<file path="src/rtl/game_sound_player.sv">
// ============================================================================
// Module      : game_sound_player
// Description : Plays a 3-note square-wave win/lose jingle on a 1-bit audio pin
//               in response to one-cycle game events. Optional SOUND_MUTE_EN
//               adds a mute input that silences audio_out only.
// Revision    : 1.0 - initial release
// ============================================================================
`default_nettype none

module game_sound_player #(
  parameter int CLK_HZ  = 50_000_000,
  parameter int NOTE_MS = 150,
  parameter int GAP_MS  = 40
) (
  input  logic       clk,
  input  logic       reset,
  input  logic       win,
  input  logic       lose,
`ifdef SOUND_MUTE_EN
  input  logic       mute,
`endif
  output logic       audio_out,
  output logic       busy,
  output logic       done,
  output logic       melody,
  output logic [1:0] note_idx
);

  localparam int CYC_PER_MS  = CLK_HZ / 1000;
  localparam int NOTE_CYCLES = CYC_PER_MS * NOTE_MS;
  localparam int GAP_RAW     = CYC_PER_MS * GAP_MS;
  localparam int GAP_CYCLES  = (GAP_RAW < 1) ? 1 : GAP_RAW;
  localparam int DUR_MAX     = (NOTE_CYCLES > GAP_CYCLES) ? NOTE_CYCLES : GAP_CYCLES;
  localparam int DUR_W       = $clog2(DUR_MAX + 1);

  localparam logic [DUR_W-1:0] NOTE_LAST = DUR_W'(NOTE_CYCLES - 1);
  localparam logic [DUR_W-1:0] GAP_LAST  = DUR_W'(GAP_CYCLES - 1);
  localparam logic [DUR_W-1:0] DUR_ONE   = DUR_W'(1);

  // Half periods in clock cycles, truncated
  localparam logic [16:0] HP_C5 = 17'(CLK_HZ / (2 * 523));
  localparam logic [16:0] HP_E5 = 17'(CLK_HZ / (2 * 659));
  localparam logic [16:0] HP_G5 = 17'(CLK_HZ / (2 * 784));
  localparam logic [16:0] HP_G4 = 17'(CLK_HZ / (2 * 392));
  localparam logic [16:0] HP_E4 = 17'(CLK_HZ / (2 * 330));
  localparam logic [16:0] HP_C4 = 17'(CLK_HZ / (2 * 262));

  typedef enum logic [1:0] {
    IDLE = 2'd0,
    TONE = 2'd1,
    GAP  = 2'd2
  } state_t;

  state_t           state;
  logic [16:0]      tone_cnt;
  logic [16:0]      hp;
  logic [DUR_W-1:0] dur_cnt;
  logic             tone_level;
  logic             restart;
  logic             restart_mel;

  always_comb begin
    hp = HP_C5;
    case ({melody, note_idx})
      3'b000:  hp = HP_C5;
      3'b001:  hp = HP_E5;
      3'b010:  hp = HP_G5;
      3'b100:  hp = HP_G4;
      3'b101:  hp = HP_E4;
      3'b110:  hp = HP_C4;
      default: hp = HP_C5;
    endcase
  end

  // Lose always wins; a win only (re)starts from idle or over another win.
  always_comb begin
    restart     = 1'b0;
    restart_mel = 1'b0;
    if (lose) begin
      restart     = 1'b1;
      restart_mel = 1'b1;
    end else if (win && (state == IDLE || !melody)) begin
      restart     = 1'b1;
      restart_mel = 1'b0;
    end
  end

  always_ff @(posedge clk) begin
    if (reset) begin
      state      <= IDLE;
      tone_cnt   <= '0;
      dur_cnt    <= '0;
      tone_level <= 1'b0;
      busy       <= 1'b0;
      done       <= 1'b0;
      melody     <= 1'b0;
      note_idx   <= 2'd0;
    end else begin
      done <= 1'b0;
      if (restart) begin
        state      <= TONE;
        melody     <= restart_mel;
        note_idx   <= 2'd0;
        tone_cnt   <= '0;
        dur_cnt    <= '0;
        tone_level <= 1'b0;
        busy       <= 1'b1;
      end else begin
        case (state)
          TONE: begin
            if (dur_cnt == NOTE_LAST) begin
              state      <= GAP;
              dur_cnt    <= '0;
              tone_cnt   <= '0;
              tone_level <= 1'b0;
            end else begin
              dur_cnt <= dur_cnt + DUR_ONE;
              if (tone_cnt == hp - 17'd1) begin
                tone_cnt   <= '0;
                tone_level <= ~tone_level;
              end else begin
                tone_cnt <= tone_cnt + 17'd1;
              end
            end
          end
          GAP: begin
            if (dur_cnt == GAP_LAST) begin
              dur_cnt <= '0;
              if (note_idx == 2'd2) begin
                state <= IDLE;
                busy  <= 1'b0;
                done  <= 1'b1;
              end else begin
                state    <= TONE;
                note_idx <= note_idx + 2'd1;
              end
            end else begin
              dur_cnt <= dur_cnt + DUR_ONE;
            end
          end
          default: begin
            state <= IDLE;
          end
        endcase
      end
    end
  end

`ifdef SOUND_MUTE_EN
  // Tone phase keeps running under mute so release resumes mid-waveform
  assign audio_out = tone_level & ~mute;
`else
  assign audio_out = tone_level;
`endif

endmodule

`default_nettype wire
</file>
<file path="config.mk">
export PLATFORM = asap7
export DESIGN_NAME = game_sound_player
export DESIGN_NICKNAME = d
export VERILOG_FILES = /design/src/rtl/game_sound_player.sv
export SDC_FILE = /design/constraint.sdc
export NUM_CORES = 1
export LEC_CHECK = 0
export BUFFER_PORTS_ARGS = -buffer_cell BUFx2_ASAP7_75t_R
export CAP_MARGIN = 20
export CORE_ASPECT_RATIO = 0.9
export CORE_MARGIN = 1
export CORE_UTILIZATION = 50
export CORNER = TC
export DETAILED_ROUTE_END_ITERATION = 8
export PLACE_DENSITY = 0.69
export SYNTH_ARGS = -nofsm -noshare
export SYNTH_HDL_FRONTEND = slang
export SYNTH_SLANG_ARGS = --single-unit
</file>
<file path="constraint.sdc">
# times in ps, capacitances in fF
create_clock -name clk -period 380 [get_ports clk]
set_input_delay 19 -clock clk [delete_from_list [all_inputs] [get_ports clk]]
set_output_delay 19 -clock clk [all_outputs]
set_load 0.5 [all_outputs]
</file>
* Yosys cells after proc, flatten, opt, wreduce, memory -nomap -nowiden
Index checks and enable logic that the tools add are counted.
Storage, ports and cells: logic and storage cells 69, flip-flop bits (word level) 48, input port bits 4
Cells by class: multiplexer cells 21, bitwise gates (word level) 4, reductions and logical operators 16, equal/unequal tests 15, add/subtract/negate cells 4
Operators with widths (count):
- $pmux 17 s5 | 1
- $mux 23 | 2
- $pmux 23 s2 | 1
- $mux 17 | 2
- $add 23x1->23 const B | 1
- $eq 23x21->1 const B | 1
- $eq 23x23->1 const B | 1
- $add 17x1->17 const B | 1
- $eq 17x17->1 | 1
- $sub 17x1->17 const B | 1
- $mux 1 | 12
- $reduce_bool 2->1 | 5
- $eq 3x3->1 const B | 3
- $ne 3x3->1 const B | 2
- $reduce_and 2->1 | 3
- $reduce_and 3->1 | 2
- $eq 2x2->1 const B | 2
- $mux 2 | 2
- $ne 2x2->1 const B | 2
- $not 1->1 | 4
- $pmux 2 s2 | 1
- $reduce_or 4->1 | 1
- $eq 3x1->1 const B | 1
- $eq 3x2->1 const B | 1
- other kinds (7) | 7

* Logic depth before layout (Yosys ltp)
word-level depth 7, gate-level depth with buffers 10, mapped depth without buffers 6

* Least setup slack after synthesis
No wires, ideal clock.
kind register -> register, start register tone_cnt[2], end register tone_cnt[15], buffers on the path 2, clock period less this slack 337.9 ps, setup time 20.2 ps, required time 359.8 ps, arrival 317.7 ps, stages on the path, launching flop included 9, setup slack 42.1 ps, cell sequence DFFHQNx1 > BUFx6f > OR2x2 > OR5x1 > BUFx6f > OR5x1 > OR5x1 > XNOR2x1 > AND3x2
Between the ends: cells in the longest elaborated chain, start to end 3, elaborated cells between the ends (all ways) 4
Ends and longest elaborated chain:
- from (decl) | line 55 | logic [16:0] tone_cnt;
- from (signal assigned) | line 122 | tone_cnt <= tone_cnt + 17'd1;
- $add 17x1->17 or $eq 17x17->1 (tied branches) | line 122, 118
- $mux 17 (*) | line 118 | if (tone_cnt == hp - 17'd1) begin
- $mux 17 (*) | line 111 | if (dur_cnt == NOTE_LAST) begin
Mark *: on every way between the ends. The rest lies on a longest branch, timed or not. A chain may end at the register's enable or synchronous reset.

* Worst setup path after layout
start register note_idx[0], end register tone_cnt[7]
Between the ends: cells in the longest elaborated chain, start to end 6, elaborated cells between the ends (all ways) 10
Ends and longest elaborated chain:
- from (decl) | line 26 | output logic [1:0] note_idx
- from (signal assigned) | line 135 | note_idx <= note_idx + 2'd1;
- $eq 3x3->1 (tied with other cells) | line 64 | case ({melody, note_idx})
- $pmux 17 s5 (*) | line 64
- $sub 17x1->17 (*) | line 118
- $eq 17x17->1 (*) | line 118
- $mux 17 (*) | line 118
- $mux 17 (*) | line 111
Marks and branches as above.

==> flow_summary.json <==
{
  "r2r_cells": 6,
  "reg2reg_slack_ps": 16,
  "cts.sinks": 48,
  "period_share_pct": 95.9,
  "cp-startpoint": "note_idx[0]",
  "die-area_um2": 127,
  "grt_max_degree": 23,
  "status": "complete, no violations",
  "area_growth_pct": 6.67,
  "syn_avg_cell_area_um2": 0.127,
  "clk_pin_slew_ps": 51,
  "intPower_uw": 176,
  "initial_core_util_pct": 51.0,
  "drt-vias-per-instance": 7.19,
  "path_delay_family": "simple AND/OR/NAND/NOR gates",
  "crit_fanout": 17,
  "wl_um": 750,
  "slowest_delay_ps": 93,
  "first_pass_iters": 3,
  "cp.depth": 6,
  "rsz0062_at_grt": "no",
  "setup_viol": 0,
  "yosysMostFrequentCell": "DFFHQNx1",
  "crit_slowest_cell": "DFFHQNx1",
  "cts_tree": "built",
  "pwr-share-seq_pct": 62.4,
  "drive_gt1_share_pct": 30.7,
  "setup_tns_ps": 0,
  "synth_area_um2": 42.8,
  "core-area_um2": 84.0,
  "tightest_slew_ps": 120,
  "ir_worst_vdd_uv": 1660,
  "syn_inst": 336,
  "critical_path.cell_chain": "BUFx3 -> OR3x1 -> AO221x1 -> OR4x1 -> OR5x1 -> AND4x1",
  "pwr-share-comb_pct": 7.7,
  "grt_pass1_wl_mm": 1.24,
  "routedWlPerCell_um": 1.82,
  "synthFlopType": "DFFHQNx1",
  "dr.first_iter.drc_count": 111,
  "place_inst": 399,
  "yosysTopAreaCell": "DFFHQNx1",
  "grt.total_usage_pct": 7.46,
  "rr_startpoint": "note_idx[0]",
  "first_global_vias": 2660,
  "power_density_nw_per_um2": 5250,
  "rr_endpoint": "tone_cnt[7]",
  "place_ws_ps": 21.7,
  "power.share.clock_pct": 29.9,
  "ant_nets": 0,
  "num-fill-cells": 430,
  "clockBufferDepth": 2,
  "async_flop_share_pct": 0,
  "report.final.slew_viol_count": 0,
  "root_buffer": "BUFx2",
  "path_class": "flop to flop",
  "grt_remaining_overflow": 0,
  "yosysSeqAreaShare_pct": 32.7,
  "fin_cells": 412,
  "drv_cap": 0,
  "dp_hpwl_um": 549,
  "num_antenna_cells": 0,
  "fp.dieH_um": 10.8,
  "hold-worst-slack_ps": 1.53,
  "relSlewSlack_pct": 62.4,
  "place_congestion": 0.551,
  "numPortBuffers": 9,
  "rows": 32,
  "drc": 0,
  "nets": 351,
  "clk_latency_ps": 61,
  "die_width_um": 11.8,
  "power.leakage_nw": 41.9,
  "synthTopCellsByCount": "48 x DFFHQNx1, 27 x AND3x1, 27 x OR3x1, 24 x INVx1, 23 x AND2x2",
  "ios": 10,
  "clock.fmax_ghz": 2.74,
  "critPathRequiredTime_ps": 441,
  "h-tree-depth": 2,
  "netSwitchingPower_uw": 64.4,
  "period_needed_ps": 364,
  "end_kind": "flop",
  "synth_cell_types": 34,
  "endpoint": "tone_cnt[7]",
  "num_vias": 2962,
  "synthTopCellsByArea": "DFFHQNx1 33%, AND3x1 5.5%, OR3x1 5.5%",
  "worst_ep_arrival_time_ps": 425,
  "yosys.area.top_type_share_pct": 32.7,
  "synth_nets": 340,
  "start_kind": "flop",
  "final.setup_skew_ps": 8.01,
  "synth-seq-cells": 48,
  "synth_warnings": 1,
  "worst_slack_ps": 15.6,
  "min-delay-path-class": "primary input to flop",
  "hold_viol": 0,
  "swShare_pct": 26.8,
  "cts_buffers": 5,
  "worst-path-buf-inv": 1
}
cell usage in the layout, fill, tap and decap left out, types with 8 or more instances in the layout:
cell	netlist	layout
DFFHQNx1	48	48
AND3x1	27	27
OR3x1	27	27
INVx1	24	24
AND2x2	23	23
BUFx2	13	19
AND4x1	17	17
OR4x1	17	17
NAND2x1	16	16
XOR2x2	13	13
OAI21x1	13	13
BUFx3	6	13
AO21x1	12	12
OR5x1	12	12
XNOR2x2	12	12
OA21x2	8	8
OR2x2	8	8
kinds of logic after synthesis:
logic type | after synthesis | synth area share (%)
simple gates | 161 | 35.5
xor+xnor | 27 | 10.2
compound gates | 49 | 13.6
buf+inv | 50 | 7.73
flops | 48 | 32.7
fa+ha+maj | 1 | 0.306
sequential cells by signal, indices dropped and copies added (netlist names):
signal     flops
state          2
busy           1
tone_cnt      17
note_idx       2
dur_cnt       23
audio_out      1
done           1
melody         1
metal layers:
layer	vias up	track usage (%)	wire length, µm
M1	1210	-	-
M2	1617	19.8	354
M3	125	13.4	336
M4	10	1.97	54
M5	0	1.12	5
M6	0	0	0
M7	-	0	0
layout make-up:
type	count	area, µm²	share of cell area [%]
Clock inverter	3	0.467	1.02
Sequential cell	48	14.0	30.6
Timing Repair Buffer	28	2.30	5.04
Tap cell	64	1.87	4.08
Multi-Input combinational cell	238	25.5	55.9
Clock buffer	5	0.365	0.798
Inverter	26	1.17	2.55
worst min path at each step:
stage | cells after the start | startpoint | slack (ps) | endpoint
after floorplan | 3 | lose | 37 | melody
after global placement | 2 | reset | 43 | state[0]
after detailed placement | 2 | reset | 44 | state[0]
after CTS | 5 | lose | 1 | melody
after global routing | 5 | lose | 1 | melody
final | 5 | lose | 2 | melody
per-stage QoR:
step                      power (mW)  area [µm²]  util (%)
after floorplan                0.172        42.8         -
after global placement         0.174        44.5      53.0
after detailed placement       0.174        44.5      53.0
after CTS                      0.241        45.7      54.4
after global routing           0.245        45.7      54.4
final                          0.240        45.7      54.4
worst reg2reg max path, stage by stage (launching register included):
cell and delay, ps:
DFFHQNx1 93, BUFx3 40, OR3x1 34, AO221x1 33, OR4x1 35, OR5x1 91
AND4x1 40
power groups by stage:
stage / sequential, mW / clock (mW) / combinational (mW)
floorplan: 0.156 / 0 / 0.0160
global placement: 0.157 / 0 / 0.0175
detailed placement: 0.157 / 0 / 0.0175
CTS: 0.150 / 0.0724 / 0.0186
global route: 0.150 / 0.0761 / 0.0194
finish: 0.150 / 0.0718 / 0.0185
repair_timing:
item	CTS	global route
gates resized for setup	0	0
hold buffers	5	0
setup buffers	0	0
hold endpoints to repair	5	0
(Power assumes the default switching activity.)
